This design was run with modified .lib files in place of the original ASAP7 PDK's. Gate delays, capacitances and power were changed (see the excerpt below), so these are not the results of the original ASAP7. The PDK's .lef, .gds and wire RC files are unchanged.

**src/rtl/md_issue_ctrl_if.sv**
```systemverilog
// Request/response channel between the EX-stage issue controller and the mul/div unit.
// The master side is the core; the slave side is the arithmetic unit.
interface md_issue_ctrl_if #(
    parameter int XLEN = 32
);
    logic            md_req_valid;
    logic            md_req_ready;
    logic [2:0]      md_req_op;
    logic [XLEN-1:0] md_req_a;
    logic [XLEN-1:0] md_req_b;
    logic            md_resp_valid;
    logic [XLEN-1:0] md_resp_data;
    logic            md_resp_ready;

    modport master (
        output md_req_valid, md_req_op, md_req_a, md_req_b, md_resp_ready,
        input  md_req_ready, md_resp_valid, md_resp_data
    );

    modport slave (
        input  md_req_valid, md_req_op, md_req_a, md_req_b, md_resp_ready,
        output md_req_ready, md_resp_valid, md_resp_data
    );
endinterface

```
**src/rtl/md_issue_ctrl.sv**
```systemverilog
// RV32M issue controller in EX: decodes M ops, resolves divide corner cases locally, issues the rest.
// Latency accept->wb: 1 cycle on the fast path; 1 + request wait + unit latency + 1 otherwise.
// Backpressure: stall_o holds IF/ID/EX while a request or response is outstanding.
module md_issue_ctrl #(
    parameter int XLEN      = 32,
    parameter bit FAST_PATH = 1'b1
) (
    input  logic            clk,
    input  logic            rst_n,
    input  logic            in_valid_i,
    input  logic [31:0]     instr_i,
    input  logic [XLEN-1:0] rs1_data_i,
    input  logic [XLEN-1:0] rs2_data_i,
    input  logic            flush_i,
    output logic            stall_o,
    md_issue_ctrl_if.master md,
    output logic            wb_valid_o,
    output logic [4:0]      wb_rd_o,
    output logic [XLEN-1:0] wb_data_o
);

    typedef enum logic [2:0] {
        ST_IDLE,
        ST_REQ,
        ST_WAIT,
        ST_DRAIN,
        ST_WB
    } state_e;

    localparam logic [XLEN-1:0] MIN_NEG = {1'b1, {(XLEN-1){1'b0}}};

    state_e          state_q, state_d;
    logic [2:0]      op_q;
    logic [XLEN-1:0] a_q, b_q;
    logic [4:0]      rd_q;
    logic [4:0]      wb_rd_q;
    logic [XLEN-1:0] wb_data_q;

    logic            is_m;
    logic [4:0]      rd_in;
    logic [2:0]      op_in;
    logic            accept;
    logic            div_zero, div_ovf, fast_hit;
    logic [XLEN-1:0] fast_res;
    logic            unused_rs_fields;

    assign is_m  = in_valid_i && (instr_i[6:0] == 7'b0110011) && (instr_i[31:25] == 7'b0000001);
    assign rd_in = instr_i[11:7];
    assign op_in = instr_i[14:12];
    // Source register indices are resolved upstream; only the operand values matter here.
    assign unused_rs_fields = ^instr_i[24:15];

    // rst_n gating keeps stall_o low while reset is held, even with an M op sitting in EX.
    assign accept = (state_q == ST_IDLE) && is_m && (rd_in != 5'd0) && !flush_i && rst_n;

    assign div_zero = (rs2_data_i == '0);
    assign div_ovf  = ((op_in == 3'd4) || (op_in == 3'd6))
                      && (rs1_data_i == MIN_NEG) && (rs2_data_i == '1);
    assign fast_hit = FAST_PATH && op_in[2] && (div_zero || div_ovf);

    // op_in[1] separates REM/REMU from DIV/DIVU.
    always_comb begin
        fast_res = '0;
        if (div_zero) begin
            fast_res = op_in[1] ? rs1_data_i : '1;
        end else if (div_ovf) begin
            fast_res = op_in[1] ? '0 : MIN_NEG;
        end
    end

    always_ff @(posedge clk or negedge rst_n) begin
        if (!rst_n) begin
            state_q <= ST_IDLE;
        end else begin
            state_q <= state_d;
        end
    end

    always_comb begin
        state_d = state_q;
        case (state_q)
            ST_IDLE: begin
                if (accept) begin
                    state_d = fast_hit ? ST_WB : ST_REQ;
                end
            end
            ST_REQ: begin
                if (flush_i) begin
                    state_d = md.md_req_ready ? ST_DRAIN : ST_IDLE;
                end else if (md.md_req_ready) begin
                    state_d = ST_WAIT;
                end
            end
            ST_WAIT: begin
                if (flush_i) begin
                    state_d = md.md_resp_valid ? ST_IDLE : ST_DRAIN;
                end else if (md.md_resp_valid) begin
                    state_d = ST_WB;
                end
            end
            ST_DRAIN: begin
                if (md.md_resp_valid) begin
                    state_d = ST_IDLE;
                end
            end
            ST_WB:   state_d = ST_IDLE;
            default: state_d = ST_IDLE;
        endcase
    end

    always_ff @(posedge clk or negedge rst_n) begin
        if (!rst_n) begin
            op_q      <= '0;
            a_q       <= '0;
            b_q       <= '0;
            rd_q      <= '0;
            wb_rd_q   <= '0;
            wb_data_q <= '0;
        end else begin
            if (accept) begin
                op_q <= op_in;
                a_q  <= rs1_data_i;
                b_q  <= rs2_data_i;
                rd_q <= rd_in;
                if (fast_hit) begin
                    wb_rd_q   <= rd_in;
                    wb_data_q <= fast_res;
                end
            end
            if ((state_q == ST_WAIT) && md.md_resp_valid && !flush_i) begin
                wb_rd_q   <= rd_q;
                wb_data_q <= md.md_resp_data;
            end
        end
    end

    assign md.md_req_valid  = (state_q == ST_REQ);
    assign md.md_req_op     = op_q;
    assign md.md_req_a      = a_q;
    assign md.md_req_b      = b_q;
    assign md.md_resp_ready = (state_q == ST_WAIT) || (state_q == ST_DRAIN);

    assign stall_o = accept
                     || (state_q == ST_REQ)
                     || (state_q == ST_WAIT)
                     || ((state_q == ST_DRAIN) && is_m);

    assign wb_valid_o = (state_q == ST_WB);
    assign wb_rd_o    = wb_rd_q;
    assign wb_data_o  = wb_data_q;

endmodule
```
**src/flat_wrapper.sv**
```systemverilog
// flat-port wrapper written by rule: the top's interface ports become plain ports
module md_issue_ctrl_flat 
#(
    parameter int XLEN      = 32,
    parameter bit FAST_PATH = 1'b1
)
  (clk, rst_n, in_valid_i, instr_i, rs1_data_i, rs2_data_i, flush_i, stall_o, wb_valid_o, wb_rd_o, wb_data_o, md_md_req_valid, md_md_req_op, md_md_req_a, md_md_req_b, md_md_resp_ready, md_md_req_ready, md_md_resp_valid, md_md_resp_data);
  md_issue_ctrl_if #(.XLEN(XLEN)) md_i ();
  input  logic clk;
  input  logic rst_n;
  input  logic in_valid_i;
  input  logic [31:0] instr_i;
  input  logic [XLEN-1:0] rs1_data_i;
  input  logic [XLEN-1:0] rs2_data_i;
  input  logic flush_i;
  output logic stall_o;
  output logic wb_valid_o;
  output logic [4:0] wb_rd_o;
  output logic [XLEN-1:0] wb_data_o;
  output wire logic [$bits(md_i.md_req_valid)-1:0] md_md_req_valid;
  output wire logic [$bits(md_i.md_req_op)-1:0] md_md_req_op;
  output wire logic [$bits(md_i.md_req_a)-1:0] md_md_req_a;
  output wire logic [$bits(md_i.md_req_b)-1:0] md_md_req_b;
  output wire logic [$bits(md_i.md_resp_ready)-1:0] md_md_resp_ready;
  input wire logic [$bits(md_i.md_req_ready)-1:0] md_md_req_ready;
  input wire logic [$bits(md_i.md_resp_valid)-1:0] md_md_resp_valid;
  input wire logic [$bits(md_i.md_resp_data)-1:0] md_md_resp_data;
  assign md_md_req_valid = md_i.md_req_valid;
  assign md_md_req_op = md_i.md_req_op;
  assign md_md_req_a = md_i.md_req_a;
  assign md_md_req_b = md_i.md_req_b;
  assign md_md_resp_ready = md_i.md_resp_ready;
  assign md_i.md_req_ready = md_md_req_ready;
  assign md_i.md_resp_valid = md_md_resp_valid;
  assign md_i.md_resp_data = md_md_resp_data;
  md_issue_ctrl #(.XLEN(XLEN), .FAST_PATH(FAST_PATH)) u_core (.clk(clk), .rst_n(rst_n), .in_valid_i(in_valid_i), .instr_i(instr_i), .rs1_data_i(rs1_data_i), .rs2_data_i(rs2_data_i), .flush_i(flush_i), .stall_o(stall_o), .md(md_i), .wb_valid_o(wb_valid_o), .wb_rd_o(wb_rd_o), .wb_data_o(wb_data_o));
endmodule
```
**config.mk**
```make
export PLATFORM = asap7
export DESIGN_NAME = md_issue_ctrl_flat
export DESIGN_NICKNAME = d
export VERILOG_FILES = /design/src/rtl/md_issue_ctrl_if.sv /design/src/rtl/md_issue_ctrl.sv /design/src/flat_wrapper.sv
export SDC_FILE = /design/constraint.sdc
export NUM_CORES = 1
export LEC_CHECK = 0
export BC_NLDM_LIB_FILES = /design/modified/asap7sc7p5t_AO_RVT_FF_nldm_211120.lib /design/modified/asap7sc7p5t_INVBUF_RVT_FF_nldm_220122.lib /design/modified/asap7sc7p5t_OA_RVT_FF_nldm_211120.lib /design/modified/asap7sc7p5t_SIMPLE_RVT_FF_nldm_211120.lib /design/modified/asap7sc7p5t_SEQ_RVT_FF_nldm_220123.lib
export BUFFER_PORTS_ARGS = -buffer_cell BUFx2_ASAP7_75t_R
export CORE_MARGIN = 2
export CORE_UTILIZATION = 45
export CORNER = BC
export DETAILED_ROUTE_END_ITERATION = 7
export GPL_ROUTABILITY_DRIVEN = 1
export PLACE_DENSITY = 0.76
export SYNTH_ARGS = -nofsm -noshare
export SYNTH_HDL_FRONTEND = slang
export SYNTH_SLANG_ARGS = --single-unit
```
**constraint.sdc**
```tcl
# times in ps, capacitances in fF
create_clock -name clk -period 360 [get_ports clk]
set_input_delay 36 -clock clk [delete_from_list [all_inputs] [get_ports clk]]
set_output_delay 36 -clock clk [all_outputs]
set_load 2 [all_outputs]
```
**asap7_excerpts/config.mk**
```make
# Some lines of asap7/config.mk
# The design's config.mk overrides what is set with ?=.
export DONT_USE_CELLS          = *x1p*_ASAP7* *xp*_ASAP7*
export DONT_USE_CELLS          += SDF* ICG*
export IO_PLACER_H             ?= M4
export IO_PLACER_V             ?= M5
export PLACE_DENSITY ?= 0.60
export MIN_ROUTING_LAYER       ?= M2
export MIN_CLK_ROUTING_LAYER   ?= M4
export MAX_ROUTING_LAYER       ?= M7
```
**asap7_excerpts/tech.lef**
```lef
# Some lines of asap7/lef/asap7_tech_1x_201209.lef
LAYER M2
  TYPE ROUTING ;
  DIRECTION HORIZONTAL ;
  WIDTH 0.018 ;
  PITCH 0.045 0.036 ;
END M2
LAYER M3
  TYPE ROUTING ;
  DIRECTION VERTICAL ;
  PITCH 0.036 ;
  WIDTH 0.018 ;
END M3
LAYER M4
  TYPE ROUTING ;
  DIRECTION HORIZONTAL ;
  PITCH 0.048 ;
  WIDTH 0.024 ;
END M4
LAYER M5
  TYPE ROUTING ;
  DIRECTION VERTICAL ;
  PITCH 0.048 ;
  WIDTH 0.024 ;
END M5
LAYER M6
  TYPE ROUTING ;
  DIRECTION HORIZONTAL ;
  PITCH 0.064 ;
  WIDTH 0.032 ;
END M6
LAYER M7
  TYPE ROUTING ;
  DIRECTION VERTICAL ;
  PITCH 0.064 ;
  WIDTH 0.032 ;
  TYPE ROUTING ;
  DIRECTION VERTICAL ;
END M7
# Some lines of asap7/lef/asap7sc7p5t_28_R_1x_220121a.lef
SITE asap7sc7p5t
  CLASS CORE ;
  SIZE 0.054 BY 0.270 ;
END asap7sc7p5t
```
**asap7_excerpts/setRC.tcl**
```tcl
# Some lines of asap7/setRC.tcl
# kohm/um and fF/um, for estimates until the routed wires are extracted.
set_layer_rc -layer M2 -resistance 4.62311E-02 -capacitance 1.84542E-01
set_layer_rc -layer M3 -resistance 3.63251E-02 -capacitance 1.53955E-01
set_layer_rc -layer M4 -resistance 2.03083E-02 -capacitance 1.89434E-01
set_layer_rc -layer M5 -resistance 1.93005E-02 -capacitance 1.71593E-01
set_layer_rc -layer M6 -resistance 1.18619E-02 -capacitance 1.76146E-01
set_layer_rc -layer M7 -resistance 1.25311E-02 -capacitance 1.47030E-01
set_wire_rc -signal -resistance 3.23151E-02 -capacitance 1.73323E-01
set_wire_rc -clock -resistance 5.13971E-02 -capacitance 1.44549E-01
```
**asap7_excerpts/modified/cells.lib**
```liberty
/* Modified .lib (not the original ASAP7 values) */
/* Excerpt of the modified library that the flow read. Cells: for some kinds of gate, the type with
   the most instances after synthesis of the first run. Some cells of the worst setup path after
   layout of the first run are included. Delay tables are given for some arcs of that path, cut to
   the rows and columns near its slews and loads. The other tables are samples, cut to their first
   index points. All files have the units and conditions of the first. Other cells, attributes and
   tables are omitted. */
/* /design/modified/asap7sc7p5t_AO_RVT_FF_nldm_211120.lib (modified) */
library (asap7sc7p5t_AO_RVT_FF_nldm_211120) {
  delay_model : table_lookup;
  capacitive_load_unit (1,ff);
  leakage_power_unit : "1pW";
  time_unit : "1ps";
  voltage_unit : "1V";
  nom_voltage : 0.77;
  lu_table_template (delay_template_7x7_x1) {
    variable_1 : input_net_transition;
    variable_2 : total_output_net_capacitance;
  }
  power_lut_template (power_template_7x7_x1) {
    variable_1 : input_transition_time;
    variable_2 : total_output_net_capacitance;
  }
  cell (AO21x1_ASAP7_75t_R) {
    area : 0.08748;
    leakage_power () {
      value : 63.9718;
    }
    pin (Y) {
      direction : output;
      function : "(A1 * A2) + (B)";
      timing () {
        related_pin : "A1";
        timing_sense : positive_unate;
        timing_type : combinational;
        cell_rise (delay_template_7x7_x1) {
          index_1 ("5, 10, 20");
          index_2 ("0.72, 1.44, 2.88");
          values ( \
            "17.5969, 20.8431, 26.6576", \
            "18.8498, 22.1014, 27.9082", \
            "20.9243, 24.2354, 30.1039" \
          );
        }
      }
      internal_power () {
        related_pin : "B";
        when : "(!A1 * !A2)";
        rise_power (power_template_7x7_x1) {
          index_1 ("5, 10");
          index_2 ("0.72, 1.44");
          values ( \
            "0.164423, 0.172158", \
            "0.156528, 0.162893" \
          );
        }
      }
    }
    pin (A1) {
      direction : input;
      capacitance : 0.613808;
    }
    pin (A2) {
      direction : input;
      capacitance : 0.627831;
    }
    pin (B) {
      direction : input;
      capacitance : 0.628118;
    }
  }
}
/* /design/modified/asap7sc7p5t_INVBUF_RVT_FF_nldm_220122.lib (modified) */
library (asap7sc7p5t_INVBUF_RVT_FF_nldm_211120) {
  lu_table_template (delay_template_7x7_x1) {
    variable_1 : input_net_transition;
    variable_2 : total_output_net_capacitance;
  }
  cell (BUFx2_ASAP7_75t_R) {
    area : 0.0729;
    leakage_power () {
      value : 60.885;
    }
    pin (Y) {
      direction : output;
      function : "A";
    }
    pin (A) {
      direction : input;
      capacitance : 0.496256;
    }
  }
  cell (BUFx3_ASAP7_75t_R) {
    area : 0.08748;
    pin (Y) {
      direction : output;
      function : "A";
      timing () {
        related_pin : "A";
        timing_sense : positive_unate;
        timing_type : combinational;
        cell_rise (delay_template_7x7_x1) {
          index_1 ("10, 20");
          index_2 ("2.88, 5.76");
          values ( \
            "28.2252, 33.739", \
            "33.4154, 38.9533" \
          );
        }
      }
    }
    pin (A) {
      direction : input;
      capacitance : 0.596421;
    }
  }
  cell (BUFx6f_ASAP7_75t_R) {
    area : 0.1458;
    pin (Y) {
      direction : output;
      function : "A";
      timing () {
        related_pin : "A";
        timing_sense : positive_unate;
        timing_type : combinational;
        cell_rise (delay_template_7x7_x1) {
          index_1 ("20, 40");
          index_2 ("2.88, 5.76");
          values ( \
            "29.2047, 32.4702", \
            "35.8385, 39.1955" \
          );
        }
      }
    }
    pin (A) {
      direction : input;
      capacitance : 1.14652;
    }
  }
  cell (INVx1_ASAP7_75t_R) {
    area : 0.04374;
    leakage_power () {
      value : 21.5267;
    }
    pin (Y) {
      direction : output;
      function : "!A";
      timing () {
        related_pin : "A";
        timing_sense : negative_unate;
        timing_type : combinational;
        cell_rise (delay_template_7x7_x1) {
          index_1 ("5, 10");
          index_2 ("0.72, 1.44");
          values ( \
            "9.42095, 13.0031", \
            "12.1019, 16.0535" \
          );
        }
      }
    }
    pin (A) {
      direction : input;
      capacitance : 0.581159;
    }
  }
}
/* /design/modified/asap7sc7p5t_OA_RVT_FF_nldm_211120.lib (modified) */
library (asap7sc7p5t_OA_RVT_FF_nldm_211120) {
  lu_table_template (delay_template_7x7_x1) {
    variable_1 : input_net_transition;
    variable_2 : total_output_net_capacitance;
  }
  cell (OA21x2_ASAP7_75t_R) {
    area : 0.10206;
    leakage_power () {
      value : 68.6679;
    }
    pin (Y) {
      direction : output;
      function : "(A1 * B) + (A2 * B)";
      timing () {
        related_pin : "A1";
        timing_sense : positive_unate;
        timing_type : combinational;
        cell_rise (delay_template_7x7_x1) {
          index_1 ("5, 10, 20");
          index_2 ("1.44, 2.88, 5.76");
          values ( \
            "30.14, 35.0166, 43.3698", \
            "32.9563, 37.834, 46.1807", \
            "38.3559, 43.1834, 51.5131" \
          );
        }
      }
    }
    pin (A1) {
      direction : input;
      capacitance : 0.667826;
    }
    pin (A2) {
      direction : input;
      capacitance : 0.700369;
    }
    pin (B) {
      direction : input;
      capacitance : 0.687227;
    }
  }
}
/* /design/modified/asap7sc7p5t_SIMPLE_RVT_FF_nldm_211120.lib (modified) */
library (asap7sc7p5t_SIMPLE_RVT_FF_nldm_250407) {
  lu_table_template (delay_template_7x7) {
    variable_1 : input_net_transition;
    variable_2 : total_output_net_capacitance;
  }
  power_lut_template (power_template_7x7) {
    variable_1 : input_transition_time;
    variable_2 : total_output_net_capacitance;
  }
  cell (AND2x4_ASAP7_75t_R) {
    area : 0.1458;
    pin (Y) {
      direction : output;
      function : "(A * B)";
      timing () {
        related_pin : "B";
        timing_sense : positive_unate;
        timing_type : combinational;
        cell_rise (delay_template_7x7) {
          index_1 ("10, 20");
          index_2 ("2.88, 5.76");
          values ( \
            "24.9651, 28.9774", \
            "29.116, 33.152" \
          );
        }
      }
    }
    pin (A) {
      direction : input;
      capacitance : 1.1847;
    }
    pin (B) {
      direction : input;
      capacitance : 1.14166;
    }
  }
  cell (AND3x1_ASAP7_75t_R) {
    area : 0.08748;
    cell_leakage_power : 45.7824;
    leakage_power () {
      value : 45.7824;
    }
    pin (Y) {
      direction : output;
      function : "(A * B * C)";
      timing () {
        related_pin : "C";
        timing_sense : positive_unate;
        timing_type : combinational;
        cell_rise (delay_template_7x7) {
          index_1 ("20, 40, 80");
          index_2 ("0.72, 1.44");
          values ( \
            "30.5942, 34.7947", \
            "33.3748, 37.6927", \
            "37.6812, 42.1118" \
          );
        }
      }
      internal_power () {
        related_pin : "C";
        rise_power (power_template_7x7) {
          index_1 ("5, 10");
          index_2 ("0.72, 1.44, 2.88");
          values ( \
            "0.322291, 0.331044, 0.341605", \
            "0.312788, 0.321446, 0.33204" \
          );
        }
      }
    }
    pin (A) {
      direction : input;
      capacitance : 0.685988;
    }
    pin (B) {
      direction : input;
      capacitance : 0.643069;
    }
    pin (C) {
      direction : input;
      capacitance : 0.677688;
    }
  }
  cell (AND4x2_ASAP7_75t_R) {
    area : 0.11664;
    pin (Y) {
      direction : output;
      function : "(A * B * C * D)";
      timing () {
        related_pin : "B";
        timing_sense : positive_unate;
        timing_type : combinational;
        cell_rise (delay_template_7x7) {
          index_1 ("10, 20");
          index_2 ("1.44, 2.88");
          values ( \
            "41.9057, 47.174", \
            "45.1452, 50.4036" \
          );
        }
      }
    }
    pin (A) {
      direction : input;
      capacitance : 0.68969;
    }
    pin (B) {
      direction : input;
      capacitance : 0.644324;
    }
    pin (C) {
      direction : input;
      capacitance : 0.641935;
    }
    pin (D) {
      direction : input;
      capacitance : 0.660553;
    }
  }
  cell (NAND2x1_ASAP7_75t_R) {
    area : 0.08748;
    cell_leakage_power : 37.9719;
    leakage_power () {
      value : 37.9719;
    }
    pin (Y) {
      direction : output;
      function : "(!A) + (!B)";
      timing () {
        related_pin : "A";
        timing_sense : negative_unate;
        timing_type : combinational;
        cell_rise (delay_template_7x7) {
          index_1 ("5, 10");
          index_2 ("0.72, 1.44");
          values ( \
            "8.60798, 10.8305", \
            "10.4273, 12.6631" \
          );
        }
      }
    }
    pin (A) {
      direction : input;
      capacitance : 1.10056;
    }
    pin (B) {
      direction : input;
      capacitance : 1.10216;
    }
  }
  cell (NOR2x1_ASAP7_75t_R) {
    area : 0.08748;
    cell_leakage_power : 17.8904;
    leakage_power () {
      value : 17.8904;
    }
    pin (Y) {
      direction : output;
      function : "(!A * !B)";
      timing () {
        related_pin : "A";
        timing_sense : negative_unate;
        timing_type : combinational;
        cell_rise (delay_template_7x7) {
          index_1 ("5, 10");
          index_2 ("0.72, 1.44");
          values ( \
            "7.82545, 10.0042", \
            "9.23107, 11.4793" \
          );
        }
      }
    }
    pin (A) {
      direction : input;
      capacitance : 0.904235;
    }
    pin (B) {
      direction : input;
      capacitance : 0.916478;
    }
  }
  cell (OR3x1_ASAP7_75t_R) {
    area : 0.08748;
    cell_leakage_power : 38.5876;
    leakage_power () {
      value : 38.5876;
    }
    pin (Y) {
      direction : output;
      function : "(A) + (B) + (C)";
      timing () {
        related_pin : "A";
        timing_sense : positive_unate;
        timing_type : combinational;
        cell_rise (delay_template_7x7) {
          index_1 ("5, 10, 20");
          index_2 ("0.72, 1.44, 2.88");
          values ( \
            "16.4761, 19.9091, 26.3436", \
            "18.7971, 22.2344, 28.6813", \
            "21.9674, 25.4542, 31.9894" \
          );
        }
      }
    }
    pin (A) {
      direction : input;
      capacitance : 0.529493;
    }
    pin (B) {
      direction : input;
      capacitance : 0.496681;
    }
    pin (C) {
      direction : input;
      capacitance : 0.523477;
    }
  }
  cell (TIEHIx1_ASAP7_75t_R) {
    area : 0.04374;
    cell_leakage_power : 0.380532;
    leakage_power () {
      value : 0.380532;
    }
    pin (H) {
      direction : output;
      function : "1";
    }
  }
}
/* /design/modified/asap7sc7p5t_SEQ_RVT_FF_nldm_220123.lib (modified) */
library (asap7sc7p5t_SEQ_RVT_FF_nldm_220123) {
  lu_table_template (delay_template_7x7) {
    variable_1 : input_net_transition;
    variable_2 : total_output_net_capacitance;
  }
  power_lut_template (passive_power_template_7x1) {
    variable_1 : input_transition_time;
  }
  cell (DFFASRHQNx1_ASAP7_75t_R) {
    area : 0.37908;
    leakage_power () {
      value : 127.75;
    }
    pin (QN) {
      direction : output;
      function : "IQN";
      timing () {
        related_pin : "CLK";
        timing_sense : non_unate;
        timing_type : rising_edge;
        cell_rise (delay_template_7x7) {
          index_1 ("20, 40, 80");
          index_2 ("1.44, 2.88");
          values ( \
            "53.651, 60.6493", \
            "58.3631, 65.3633", \
            "64.5432, 71.5391" \
          );
        }
      }
    }
    pin (CLK) {
      direction : input;
      capacitance : 0.493089;
      internal_power () {
        when : "(!D * !RESETN * !SETN * !QN)";
        rise_power (passive_power_template_7x1) {
          index_1 ("5, 10, 20");
          values ( \
            "0.250875, 0.247245, 0.243729" \
          );
        }
      }
    }
    pin (D) {
      direction : input;
      capacitance : 0.61096;
    }
    pin (RESETN) {
      direction : input;
      capacitance : 0.786851;
    }
    pin (SETN) {
      direction : input;
      capacitance : 1.14117;
    }
    ff (IQN,IQNN) {
      clear : "!SETN";
      clocked_on : "CLK";
      next_state : "!D";
      preset : "!RESETN";
    }
  }
}
```
Results with the modified .lib:
=== After elaboration in Yosys (flattened, before gate mapping) ===
Index checks and enable logic that the tools add are counted.

* Logic and storage cells: 67
* Bits of input ports: 134
* Flip-flop bits (word level): 112
* Output and inout port bits: 108

* Reductions and logical operators: 26
* Mux-type cells: 20
* Eq/ne operators: 14

{| class="wikitable"
|+ Operators with widths
! cell !! count
|-
| $mux 32 || 7
|-
| $eq 32x32->1 const B || 2
|-
| $logic_not 32->1 || 1
|-
| $mux 3 || 7
|-
| $mux 5 || 3
|-
| $logic_and 1x1->1 || 12
|-
| $pmux 3 s4 || 1
|-
| $eq 3x3->1 const B || 3
|-
| $eq 7x1->1 const B || 1
|-
| $eq 7x6->1 const B || 1
|-
| $eq 3x2->1 const B || 2
|-
| $logic_or 1x1->1 || 6
|-
| $reduce_bool 5->1 || 1
|-
| $mux 2 || 2
|-
| $reduce_and 4->1 || 1
|-
| $reduce_bool 2->1 || 2
|-
| $eq 3x1->1 const B || 1
|-
| $logic_not 3->1 || 1
|-
| $ne 3x2->1 const B || 1
|-
| $ne 3x3->1 const B || 1
|-
| $ne 2x1->1 const B || 1
|-
| $ne 2x2->1 const B || 1
|-
| $reduce_and 2->1 || 1
|-
| $logic_not 1->1 || 1
|}

=== Depth between registers and ports, before layout ===
Gate-level depths: netlist of the first run.

* Depth in word-level cells: 10
* Mapped depth: 9

=== Worst setup path after synthesis of the first run ===
No wires, ideal clock.

* Path type: flip-flop to flip-flop
* Start point: register u_core.state_q[2]
* End point: register u_core.wb_data_q[10], in the netlist u_core.wb_data_o[10]
* Arrival: 362.3 ps
* Cell stages (with the launch flop): 10
* Data required time: 341.7 ps
* Setup slack: -20.6 ps
* Path buffers: 3
* Cell sequence: DFFASRHQNx1 BUFx2 AND3x1 AND4x1 AND3x1 AND4x1 BUFx6f BUFx12f OR3x1 OA21x2

* Word-level cells in the longest chain between the ends: 7

{| class="wikitable"
|+ Ends and longest elaborated chain
! what !! RTL line !! RTL
|-
| from (decl) || md_issue_ctrl.sv:32 || <nowiki>state_e state_q, state_d;</nowiki>
|-
| from (signal assigned) || md_issue_ctrl.sv:75 || <nowiki>state_q <= state_d;</nowiki>
|-
| $logic_not 3->1 || md_issue_ctrl.sv:54 || <nowiki>assign accept = (state_q == ST_IDLE) && is_m && (rd_in != 5'd0) && !flush_i && rst_n;</nowiki>
|-
| $logic_and 1x1->1 (4 in series) || md_issue_ctrl.sv:54 ||
|-
| $reduce_bool 2->1 (no line) || n/a ||
|-
| $reduce_and 2->1 (no line) || n/a ||
|-
| to (signal assigned) || md_issue_ctrl.sv:127 || <nowiki>wb_data_q <= fast_res;</nowiki>
|-
| to (signal assigned) || md_issue_ctrl.sv:132 || <nowiki>wb_data_q <= md.md_resp_data;</nowiki>
|-
| to (decl) || md_issue_ctrl.sv:37 || <nowiki>logic [XLEN-1:0] wb_data_q;</nowiki>
|}

Several ways; a longest one is shown, not always the timed one.
A chain may end at the register's enable or synchronous reset.

=== Worst setup path in the final report of the first run ===
* Start point: register u_core.state_q[2]
* End point: output stall_o

* Word-level cells in the longest chain between the ends: 8

{| class="wikitable"
|+ Ends and longest elaborated chain
! what !! RTL line !! RTL
|-
| $logic_not 3->1 || md_issue_ctrl.sv:54 ||
|-
| $logic_and 1x1->1 (4 in series) || md_issue_ctrl.sv:54 ||
|-
| $logic_or 1x1->1 || md_issue_ctrl.sv:144 || <nowiki>|| (state_q == ST_REQ)</nowiki>
|-
| $logic_or 1x1->1 || md_issue_ctrl.sv:145 || <nowiki>|| (state_q == ST_WAIT)</nowiki>
|-
| $logic_or 1x1->1 * || md_issue_ctrl.sv:146 || <nowiki>|| ((state_q == ST_DRAIN) && is_m);</nowiki>
|-
| to (decl) || flat_wrapper.sv:16 || <nowiki>output logic stall_o;</nowiki>
|}

Mark *: on every way between the ends. The rest lies on a longest branch, timed or not.

=== Cells and area after synthesis of the first run, for the excerpt's cell types ===
{| class="wikitable"
|+ Cells by type
! cell !! count !! total area (um^2)
|-
| INVx1 || 121 || 5.293
|-
| DFFASRHQNx1 || 112 || 42.457
|-
| AO21x1 || 107 || 9.360
|-
| AND3x1 || 67 || 5.861
|-
| OR3x1 || 42 || 3.674
|-
| BUFx2 || 40 || 2.916
|-
| OA21x2 || 37 || 3.776
|-
| NOR2x1 || 17 || 1.487
|-
| NAND2x1 || 7 || 0.612
|-
| BUFx3 || 4 || 0.350
|-
| BUFx6f || 3 || 0.437
|-
| TIEHIx1 || 1 || 0.044
|-
| other types (14) || 90 || 10.760
|-
| total || 648 || 87.028
|}

=== Worst setup path after layout of the first run, arc by arc ===
With extracted wires. A load is pins plus wire; the timer also models wire resistance, so a delay can differ from the table's value at that load.

* Path type: flip-flop to output port
* Clock arrival at the launching flip-flop: 102.4 ps

{| class="wikitable"
|+ Arc by arc
! cell !! pins !! transitions !! wire delay to the input (ps) !! input slew (ps) !! fanout !! output load (fF) !! arc delay (ps) !! output arrival (ps)
|-
| DFFASRHQNx1 || CLK to QN || rise to rise || 0.0 || 46.3 || 2 || 1.87 || 61.4 || 163.8
|-
| AND3x1 || C to Y || rise to rise || 0.2 || 25.7 || 1 || 0.76 || 31.6 || 195.6
|-
| AND4x2 || B to Y || rise to rise || 0.1 || 15.2 || 2 || 2.18 || 46.2 || 241.9
|-
| BUFx6f || A to Y || rise to rise || 0.1 || 23.2 || 2 || 2.06 || 29.3 || 271.3
|-
| AND2x4 || B to Y || rise to rise || 0.2 || 11.2 || 2 || 1.58 || 23.6 || 295.2
|-
| OR3x1 || A to Y || rise to rise || 0.2 || 12.8 || 1 || 0.71 || 19.6 || 315.0
|-
| BUFx3 || A to Y || rise to rise || 0.1 || 11.5 || 1 || 2.96 || 28.8 || 343.9
|}

* Arrival: 344.8 ps
* Data required time: 324.0 ps
* Setup slack: -20.8 ps

Results with the modified .lib:
==> impl_metrics.json, run 1 <==
{
  "mostFrequentLayoutCell": "BUFx2_ASAP7_75t_R",
  "crit_type": "reg2out",
  "synth-simple-area-share": 0.183,
  "antenna_fix_cells": 0,
  "syn-cell-area_sq_um": 87.0,
  "clk_pin_slew_worst_paths_ps": 46,
  "grt_pass1_vias": 7996,
  "layout_min_cycle_time_ps": 381,
  "floorplan.initialDensity": 0.466,
  "clk-insertion-delay-late_ps": 102,
  "totalWireLength_um": 3000,
  "power_per_cell_area_nw_per_um2": 6420,
  "dpl.cell_count": 1130,
  "post_route_cells_drive_above_1_share": 0.473,
  "cts_root_buf": "BUFx4_ASAP7_75t_R",
  "globalRouteOverflowTotal": 0,
  "post_synth_inst_count": 648,
  "synth.yosys.seq_area_share": 0.488,
  "worstSetupEndpointType": "primary output",
  "final_hold_viol_count": 0,
  "die_area_sq_um": 321,
  "row_count": 50,
  "dpl_worst_slack_ps": -44.5,
  "max-cap-violations": 0,
  "die_width_um": 17.9,
  "synth-compound-area-share": 0.213,
  "worst-endpoint-required_ps": 324,
  "hold_class": "in2reg",
  "dieHeight_um": 17.9,
  "first_iter_violations": 253,
  "finish.net_count": 1316,
  "multi_input_area_sq_um": 34.8,
  "post_synth_num_cell_types": 26,
  "final.hold.worst_slack_ps": 4.62,
  "status": "finished with violations",
  "cts.path.max_buffers": 2,
  "synthesis.yosys.warnings": 1,
  "swShare": 0.363,
  "final_core_util": 0.692,
  "clock_power_share": 0.344,
  "global_route_wire_length_before_repair_um": 4430,
  "yosys_register_bits": 112,
  "first_pass_iters": 6,
  "switching_power_w": 0.000301,
  "crit_fanout": 2,
  "maxSlewViolCount": 0,
  "fin_ws_ps": -20.8,
  "post_synthesis_adder_cell_area_fraction": 0,
  "largest_family_of_logic_cells_by_synthesized_area": "compound AO/OA/AOI/OAI gates",
  "final_clock_skew_ps": 8.32,
  "cts_htree_levels": 3,
  "final-instance-count-excl-fill": 1287,
  "unrepaired_setup_endpoints_after_global_routing": "yes",
  "largest_net_degree_at_the_start_of_global_routing": 65,
  "drc_errors": 0,
  "io_buffers": 231,
  "area_share_of_xor_xnor_cells_in_the_synthesized_design": 0,
  "peakVddDrop_uv": 2900,
  "maxClockFrequency_mhz": 2630,
  "floorplan.io_pins": 242,
  "seq_power_share": 0.324,
  "sequential_cell_area_sq_um": 42.5,
  "cp-start-kind": "flip-flop",
  "core_box_area_sq_um": 187,
  "via_per_inst": 6.77,
  "wire_per_inst_um": 2.33,
  "static-leakage-power_nw": 52.8,
  "mostFrequentLayoutCells": "BUFx2_ASAP7_75t_R (360), INVx1_ASAP7_75t_R (121), DFFASRHQNx1_ASAP7_75t_R (112), TIEHIx1_ASAP7_75t_R (112), AO21x1_ASAP7_75t_R (107)",
  "area_growth_pct": 48.5,
  "grt_util_all_layers": 0.108,
  "cts_num_sinks": 112,
  "intPower_w": 0.000528,
  "routed-via-count": 8717,
  "syn_area_per_cell_sq_um": 0.134,
  "fin_setup_tns_ps": -575,
  "failed_checks": "setup timing",
  "fillers": 989,
  "cts_tree": "built",
  "gp_congestion": 0.594,
  "report.final.setup_viol": 39,
  "critical_path_arrival_ps": 345,
  "share_comb_of_total_power": 0.332,
  "worst_slew_pin_slew_ps": 227,
  "drt.antenna.violating_nets": 0,
  "min_period_over_period": 1.06,
  "cts-buffers-inserted": 9,
  "hpwl_um": 2220,
  "timing.slew.headroom": 0.290
}
power groups by stage:
| stage | sequential (W) | combinational [W] | clock, W |
|---|---|---|---|
| 2_1_floorplan | 0.000274 | 0.000123 | 0 |
| 3_3_place_gp | 0.000275 | 0.000239 | 0 |
| 3_5_place_dp | 0.000276 | 0.000240 | 0 |
| 4_1_cts | 0.000269 | 0.000270 | 0.000284 |
| 5_1_grt | 0.000271 | 0.000287 | 0.000297 |
| 6_report | 0.000269 | 0.000275 | 0.000285 |
flip-flops by register name, indices dropped and copies added, names as in the netlist:
signal / cells
u_core.md.md_req_a: 32
u_core.md.md_req_b: 32
u_core.md.md_req_op: 3
u_core.rd_q: 5
u_core.state_q: 3
u_core.wb_data_o: 32
u_core.wb_rd_o: 5
final cells by class:
class	count	share of cell area
repair buffers	463	0.284
multi-input cells	363	0.269
clock buffers	11	0.0111
inverters	121	0.0410
flip-flops and latches	112	0.329
well taps	100	0.0226
clock inverters	5	0.00542
tie cells	112	0.0379
final timing paths:
| check | startpoint | cells after the start | slack, ps | to |
|---|---|---|---|---|
| min | rs2_data_i[13] | 4 | 5 | u_core.md.md_req_b[13] |
| min in group asynchronous | rst_n | 4 | 26 | u_core.md.md_req_b[6] |
| max in group asynchronous | rst_n | 5 | 160 | u_core.md.md_req_a[27] |
| max reg2reg | u_core.state_q[2] | 7 | -18 | u_core.wb_data_o[5] |
| max | u_core.state_q[2] | 6 | -21 | stall_o |
| min reg2reg | u_core.md.md_req_b[5] | 2 | 66 | u_core.md.md_req_b[5] |
layer usage:
| layer | GRT usage | vias to the layer above | wire length [um] |
|---|---|---|---|
| M1 | - | 3145 | - |
| M2 | 0.222 | 4534 | 925 |
| M5 | 0.0366 | 4 | 149 |
| M4 | 0.0516 | 138 | 480 |
| M6 | 0 | 0 | 0 |
| M3 | 0.220 | 896 | 1440 |
| M7 | 0 | - | 0 |
synthesized netlist by cell type:
master / instances / share of area
OR2x2_ASAP7_75t_R: 1 / 0.0010
BUFx12f_ASAP7_75t_R: 4 / 0.012
OAI21x1_ASAP7_75t_R: 7 / 0.0094
NOR2x1_ASAP7_75t_R: 17 / 0.017
BUFx3_ASAP7_75t_R: 4 / 0.0040
OA31x2_ASAP7_75t_R: 1 / 0.0025
NAND2x1_ASAP7_75t_R: 7 / 0.0070
AND4x1_ASAP7_75t_R: 10 / 0.012
OA211x2_ASAP7_75t_R: 33 / 0.044
BUFx2_ASAP7_75t_R: 40 / 0.034
AND3x1_ASAP7_75t_R: 67 / 0.067
INVx1_ASAP7_75t_R: 121 / 0.061
OR5x1_ASAP7_75t_R: 6 / 0.0080
BUFx6f_ASAP7_75t_R: 3 / 0.0050
AND2x2_ASAP7_75t_R: 5 / 0.0050
TIEHIx1_ASAP7_75t_R: 1 / 0.00050
AND5x1_ASAP7_75t_R: 4 / 0.0054
AO32x1_ASAP7_75t_R: 2 / 0.0027
NOR3x1_ASAP7_75t_R: 1 / 0.0018
AOI21x1_ASAP7_75t_R: 1 / 0.0013
AOI211x1_ASAP7_75t_R: 1 / 0.0020
OR4x1_ASAP7_75t_R: 14 / 0.016
DFFASRHQNx1_ASAP7_75t_R: 112 / 0.49
AO21x1_ASAP7_75t_R: 107 / 0.11
OA21x2_ASAP7_75t_R: 37 / 0.043
OR3x1_ASAP7_75t_R: 42 / 0.042
worst max-delay path: stages (launching register included):
cell and delay, ps:
DFFASRHQNx1_ASAP7_75t_R 61, AND3x1_ASAP7_75t_R 32, AND4x2_ASAP7_75t_R 46, BUFx6f_ASAP7_75t_R 29, AND2x4_ASAP7_75t_R 24, OR3x1_ASAP7_75t_R 20
BUFx3_ASAP7_75t_R 29
what timing repair did:
item / 4_1_cts / 5_1_grt
pin swaps: 8 / 0
resized for setup: 13 / 20
setup buffers: 5 / 0
cloned: 3 / 3
hold buffers: 118 / 12
endpoints found under the setup margin: 38 / 69
hold endpoints to repair: 156 / 14
kinds of logic (layout without fill, tap and decap cells):
| group | Yosys count | count (layout) |
|---|---|---|
| AOI/OAI and AO/OA | 189 | 189 |
| DFF | 112 | 112 |
| buffers and inverters | 172 | 600 |
| other | 1 | 112 |
| and+or+nand+nor | 174 | 174 |
metrics by stage:
| step | total power, W | area (sq um) |
|---|---|---|
| after floorplan | 0.000398 | 92.1 |
| after global placement | 0.000514 | 116 |
| after detailed placement | 0.000516 | 116 |
| after CTS | 0.000822 | 128 |
| after global routing | 0.000855 | 129 |
| final | 0.000829 | 129 |
Note: power is estimated with default switching activity, not from simulation.
==> run 2, diff against run 1 <==
--- a/config.mk
+++ b/config.mk
@@ -10,9 +10,11 @@
 export CORE_MARGIN = 2
 export CORE_UTILIZATION = 45
 export CORNER = BC
+export CTS_BUF_LIST = BUFx2_ASAP7_75t_R BUFx4_ASAP7_75t_R BUFx8_ASAP7_75t_R
 export DETAILED_ROUTE_END_ITERATION = 7
 export GPL_ROUTABILITY_DRIVEN = 1
 export PLACE_DENSITY = 0.76
+export RECOVER_POWER = 100
 export SYNTH_ARGS = -nofsm -noshare
 export SYNTH_HDL_FRONTEND = slang
 export SYNTH_SLANG_ARGS = --single-unit
Results with the modified .lib:
==> run 2 against run 1 <==
Against the previous run: first-iteration DRC count is 2.0% lower; clock power decreased by 13%; maximum frequency is 0.27% lower; cell count unchanged; design area fell by 0.51%; count of clock-buffer cells in the layout is 1 lower; largest cell class unchanged; register-to-register slack worse by 2 ps; power fell by 4.4%; wire length is essentially flat; sequential share of layout area is 0.17 points higher; the flow finishes with violations (slew limit, setup timing); flip-flop and latch count is the same; clock skew up 0.11 ps.
==> impl_metrics.json, run 2 (synthesized netlist as in run 1, its figures left out) <==
{
  "status": "finished with violations",
  "failed_checks": "slew limit, setup timing",
  "design_power_total_w": 0.000793,
  "antenna_fix_cells": 0,
  "mostFrequentLayoutCell": "BUFx2_ASAP7_75t_R",
  "totalWireLength_um": 2990,
  "crit_type": "reg2out",
  "final_core_util": 0.689,
  "layout_min_cycle_time_ps": 382,
  "dieHeight_um": 17.9,
  "clk_pin_slew_worst_paths_ps": 47,
  "via_per_inst": 6.78,
  "hold_class": "in2reg",
  "report.final.setup_viol": 39,
  "globalRouteOverflowTotal": 0,
  "post_route_cells_drive_above_1_share": 0.473,
  "multi_input_area_sq_um": 34.8,
  "grt_pass1_vias": 7992,
  "mostFrequentLayoutCells": "BUFx2_ASAP7_75t_R (367), INVx1_ASAP7_75t_R (121), DFFASRHQNx1_ASAP7_75t_R (112), TIEHIx1_ASAP7_75t_R (112), AO21x1_ASAP7_75t_R (107)",
  "timing.slew.headroom": -0.231,
  "finish.net_count": 1316,
  "dpl_worst_slack_ps": -44.5,
  "worst-endpoint-required_ps": 324,
  "crit_fanout": 2,
  "final_clock_skew_ps": 8.43,
  "cts-buffers-inserted": 9,
  "maxSlewViolCount": 65,
  "static-leakage-power_nw": 52.1,
  "drt.antenna.violating_nets": 0,
  "area_growth_pct": 47.7,
  "global_route_wire_length_before_repair_um": 4430,
  "max-cap-violations": 0,
  "cp-start-kind": "flip-flop",
  "worstSetupEndpointType": "primary output",
  "peakVddDrop_uv": 2890,
  "row_count": 50,
  "cts_num_sinks": 112,
  "cts_root_buf": "BUFx4_ASAP7_75t_R",
  "largest_net_degree_at_the_start_of_global_routing": 65,
  "routed-via-count": 8720,
  "drc_errors": 0,
  "fin_ws_ps": -21.9,
  "gp_congestion": 0.594,
  "wire_per_inst_um": 2.33,
  "fin_setup_tns_ps": -636,
  "die_width_um": 17.9,
  "die_area_sq_um": 321,
  "io_buffers": 231,
  "floorplan.io_pins": 242,
  "final_hold_viol_count": 0,
  "clk-insertion-delay-late_ps": 102,
  "maxClockFrequency_mhz": 2620,
  "unrepaired_setup_endpoints_after_global_routing": "yes",
  "first_pass_iters": 4,
  "hpwl_um": 2220,
  "core_box_area_sq_um": 187,
  "worst_slew_pin_slew_ps": 394,
  "cts_htree_levels": 3,
  "final.hold.worst_slack_ps": 4.93,
  "fillers": 999,
  "cts.path.max_buffers": 2,
  "power_per_cell_area_nw_per_um2": 6170,
  "critical_path_arrival_ps": 346,
  "min_period_over_period": 1.06,
  "grt_util_all_layers": 0.108,
  "first_iter_violations": 248,
  "sequential_cell_area_sq_um": 42.5,
  "cts_tree": "built",
  "floorplan.initialDensity": 0.466
}
## run 2: changes by cell type in the layout (fill, tap and decap cells not counted)
cell / change
BUFx2_ASAP7_75t_R: +7
BUFx24_ASAP7_75t_R: -1
BUFx3_ASAP7_75t_R: -4
BUFx4f_ASAP7_75t_R: +1
BUFx6f_ASAP7_75t_R: -4
INVx4_ASAP7_75t_R: +1
## run 2: final timing paths
path,start,to,slack (ps),cells past startpoint
min reg2reg,u_core.md.md_req_b[5],u_core.md.md_req_b[5],67,2
min,rs2_data_i[13],u_core.md.md_req_b[13],5,4
min in group asynchronous,rst_n,u_core.md.md_req_b[6],96,4
max,u_core.state_q[2],stall_o,-22,6
max in group asynchronous,rst_n,u_core.md.md_req_a[30],35,5
max reg2reg,u_core.state_q[2],u_core.wb_data_o[5],-20,7
## run 2: repair_timing
item / CTS / global route
setup buffers: 5 / 0
hold buffers: 118 / 12
hold endpoints to repair: 156 / 14
resized for setup: 13 / 20
endpoints found under the setup margin: 38 / 69
pin swaps: 8 / 0
cloned: 3 / 3
## run 2: metrics by stage
stage | cells | cell area [sq um]
final | 1287 | 129
after global routing | 1287 | 129
after CTS | 1272 | 127
after detailed placement | 1130 | 116
after global placement | 1130 | 116
after floorplan | 759 | 92.1
## run 2: critical path: stages (launching register included)
cell and delay [ps]:
DFFASRHQNx1_ASAP7_75t_R 62, AND3x1_ASAP7_75t_R 32, AND4x2_ASAP7_75t_R 46, BUFx6f_ASAP7_75t_R 29, AND2x4_ASAP7_75t_R 24, OR3x1_ASAP7_75t_R 20
BUFx3_ASAP7_75t_R 29
## run 2: layout make-up
type,count,share of cell area
Sequential cell,112,0.330
Timing Repair Buffer,463,0.283
Multi-Input combinational cell,363,0.271
Inverter,121,0.0412
Tie cell,112,0.0381
Tap cell,100,0.0227
Clock buffer,10,0.00771
Clock inverter,6,0.00612
## run 2: report_power, final
group	leakage (nW)	internal [W]	total (W)	switching, W
Clock	0.802	0.0000855	0.000249	0.000163
Combinational	43.3	0.000147	0.000275	0.000128
Sequential	7.95	0.000260	0.000269	0.00000917
Total	52.1	0.000492	0.000793	0.000301
## run 2: layer usage
metal,up-vias,wire (um),share of wire,GRT usage
M7,-,0,0,0
M5,2,148,0.049,0.0366
M3,857,1450,0.48,0.220
M4,141,476,0.16,0.0516
M1,3145,-,-,-
M2,4575,920,0.31,0.222
M6,0,0,0,0
==> run 3, diff against run 2 <==
--- a/config.mk
+++ b/config.mk
@@ -15,6 +15,7 @@
 export GPL_ROUTABILITY_DRIVEN = 1
 export PLACE_DENSITY = 0.76
 export RECOVER_POWER = 100
+export REMOVE_ABC_BUFFERS = 1
 export SYNTH_ARGS = -nofsm -noshare
 export SYNTH_HDL_FRONTEND = slang
 export SYNTH_SLANG_ARGS = --single-unit
Results with the modified .lib:
==> run 3 against run 2 <==
Against the previous run: the run still ends with slew limit, setup timing unresolved; via count increased by 1.2%; non-clock buffer count increased by 11; power decreased by 2.3%; maximum frequency down 2.6%; combinational power about the same; cell count is 0.85% higher; count of clock-buffer cells in the layout is 1 lower; critical path type is now reg2reg; largest cell class unchanged; largest power group unchanged.
==> impl_metrics.json, run 3 (synthesized netlist as in run 1, its figures left out) <==
{
  "cts_htree_levels": 3,
  "worst_flop_to_flop_path_endpoint": "u_core.wb_data_o[30]",
  "drt.antenna.violating_nets": 0,
  "timing.hold.worst.start": "rs1_data_i[13]",
  "fin_ws_ps": -32.1,
  "holdPathStages": 4,
  "row_count": 50,
  "die_width_um": 17.9,
  "via_per_inst": 6.80,
  "gp_congestion": 0.586,
  "io_buffers": 231,
  "cts_num_sinks": 112,
  "timing.reg2reg.setup_slack_ps": -32,
  "timing.critical_path.cells": "AND3x1 -> AND4x2 -> AND3x1 -> BUFx3 -> AO21x2 -> BUFx6f -> BUFx6f -> OR3x1 -> OA21x2",
  "floorplan.io_pins": 242,
  "fillers": 929,
  "cts_tree": "built",
  "die_area_sq_um": 321,
  "slowest_delay_ps": 60,
  "hpwl_um": 2060,
  "first_pass_iters": 6,
  "critical-path-slowest-cell": "DFFASRHQNx1_ASAP7_75t_R",
  "timing.slew.headroom": -0.136,
  "static-leakage-power_nw": 54.6,
  "antenna_fix_cells": 0,
  "grt_pass1_vias": 8042,
  "crit_fanout": 5,
  "status": "finished with violations",
  "crit-reg2reg-launch": "u_core.state_q[2]",
  "peakVddDrop_uv": 2460,
  "min_period_over_period": 1.09,
  "report.final.setup_viol": 39,
  "totalWireLength_um": 3000,
  "cp-start-kind": "flip-flop",
  "finish.net_count": 1327,
  "max-cap-violations": 0,
  "worst-r2r-cell-count": 9,
  "mostFrequentLayoutCells": "BUFx2_ASAP7_75t_R (367), INVx1_ASAP7_75t_R (120), DFFASRHQNx1_ASAP7_75t_R (112), TIEHIx1_ASAP7_75t_R (112), AO21x1_ASAP7_75t_R (106)",
  "cts_root_buf": "BUFx4_ASAP7_75t_R",
  "routed-via-count": 8824,
  "grt_util_all_layers": 0.107,
  "failed_checks": "slew limit, setup timing",
  "crit_type": "reg2reg",
  "worst_slew_pin_slew_ps": 364,
  "dieHeight_um": 17.9,
  "worstSetupEndpointType": "flip-flop",
  "maxClockFrequency_mhz": 2550,
  "post_route_cells_drive_above_1_share": 0.480,
  "clk-insertion-delay-late_ps": 100,
  "cts-buffers-inserted": 9,
  "mostFrequentLayoutCell": "BUFx2_ASAP7_75t_R",
  "drc_errors": 0,
  "power_per_cell_area_nw_per_um2": 5910,
  "critical_path_arrival_ps": 476,
  "maxSlewViolCount": 81,
  "final-instance-count-excl-fill": 1298,
  "clk_pin_slew_worst_paths_ps": 43,
  "global_route_wire_length_before_repair_um": 4390,
  "wire_per_inst_um": 2.31,
  "core_box_area_sq_um": 187,
  "area_growth_pct": 50.6,
  "final_hold_viol_count": 0,
  "cts.path.max_buffers": 2,
  "first_iter_violations": 264,
  "largest_net_degree_at_the_start_of_global_routing": 81,
  "final_clock_skew_ps": 5.98,
  "dpl.cell_count": 1124,
  "floorplan.initialDensity": 0.466,
  "layout_min_cycle_time_ps": 392,
  "hold_class": "in2reg",
  "globalRouteOverflowTotal": 0,
  "min_delay_worst_endpoint": "u_core.md.md_req_a[13]",
  "unrepaired_setup_endpoints_after_global_routing": "yes",
  "design_power_total_w": 0.000775,
  "worst-endpoint-required_ps": 444
}
-- run 3: metal layers --
layer | GRT usage | wire length [um] | vias up
M5 | 0.0393 | 162 | 2
M1 | - | - | 3168
M4 | 0.0533 | 487 | 148
M6 | 0 | 0 | 2
M7 | 0.00106 | 2 | -
M3 | 0.220 | 1440 | 868
M2 | 0.213 | 902 | 4636
-- run 3: per-stage QoR --
step	cell area, sq um	setup WS [ps]	hold WS, ps	setup TNS [ps]	util
after floorplan	87.1	-389	15.7	-32249	-
after global placement	116	-45.6	66.1	-2884	0.620
after detailed placement	116	-48.6	66.7	-3013	0.620
after CTS	130	-32.7	0.160	-756	0.695
after global routing	131	-39.0	0.625	-1102	0.702
final	131	-32.1	6.66	-936	0.702
-- run 3: final cells by class --
| class | instances | area (sq um) | share of cell area |
|---|---|---|---|
| sequential | 112 | 42.5 | 0.324 |
| timing repair buffer | 474 | 38.9 | 0.297 |
| multi-input combinational | 363 | 34.8 | 0.266 |
| inverter | 121 | 5.32 | 0.0406 |
| tie | 112 | 4.90 | 0.0374 |
| tap | 100 | 2.92 | 0.0223 |
| clock buffer | 9 | 0.919 | 0.00701 |
| clock inverter | 7 | 0.729 | 0.00556 |
-- run 3: what timing repair did --
item,in CTS,in global routing
endpoints found under the setup margin,37,78
pin swaps,27,26
resized for setup,42,9
gates cloned,11,1
setup buffers,8,3
hold buffers,127,9
endpoints found under the hold margin,137,9
-- run 3: critical path, delay by kind of cell, from the launching register on --
family | cells | cell delay, ps
buffers and inverters | 3 | 98
flip-flops | 1 | 60
AO/OA/AOI/OAI | 2 | 68
AND/OR/NAND/NOR | 4 | 148
-- run 3: power by group --
| group | internal (W) | leakage (nW) | switching, W |
|---|---|---|---|
| clock | 0.0000776 | 0.714 | 0.000154 |
| sequential | 0.000260 | 7.95 | 0.00000972 |
| combinational | 0.000146 | 46.0 | 0.000127 |
-- run 3: worst max path at each step --
stage,startpoint,end,slack (ps)
2_1_floorplan,u_core.state_q[0],u_core.wb_data_o[0],-389
3_5_place_dp,instr_i[29],u_core.wb_data_o[31],-49
3_3_place_gp,instr_i[29],u_core.wb_data_o[31],-46
5_1_grt,u_core.state_q[1],stall_o,-39
4_1_cts,u_core.state_q[1],stall_o,-33
6_report,u_core.state_q[2],u_core.wb_data_o[30],-32
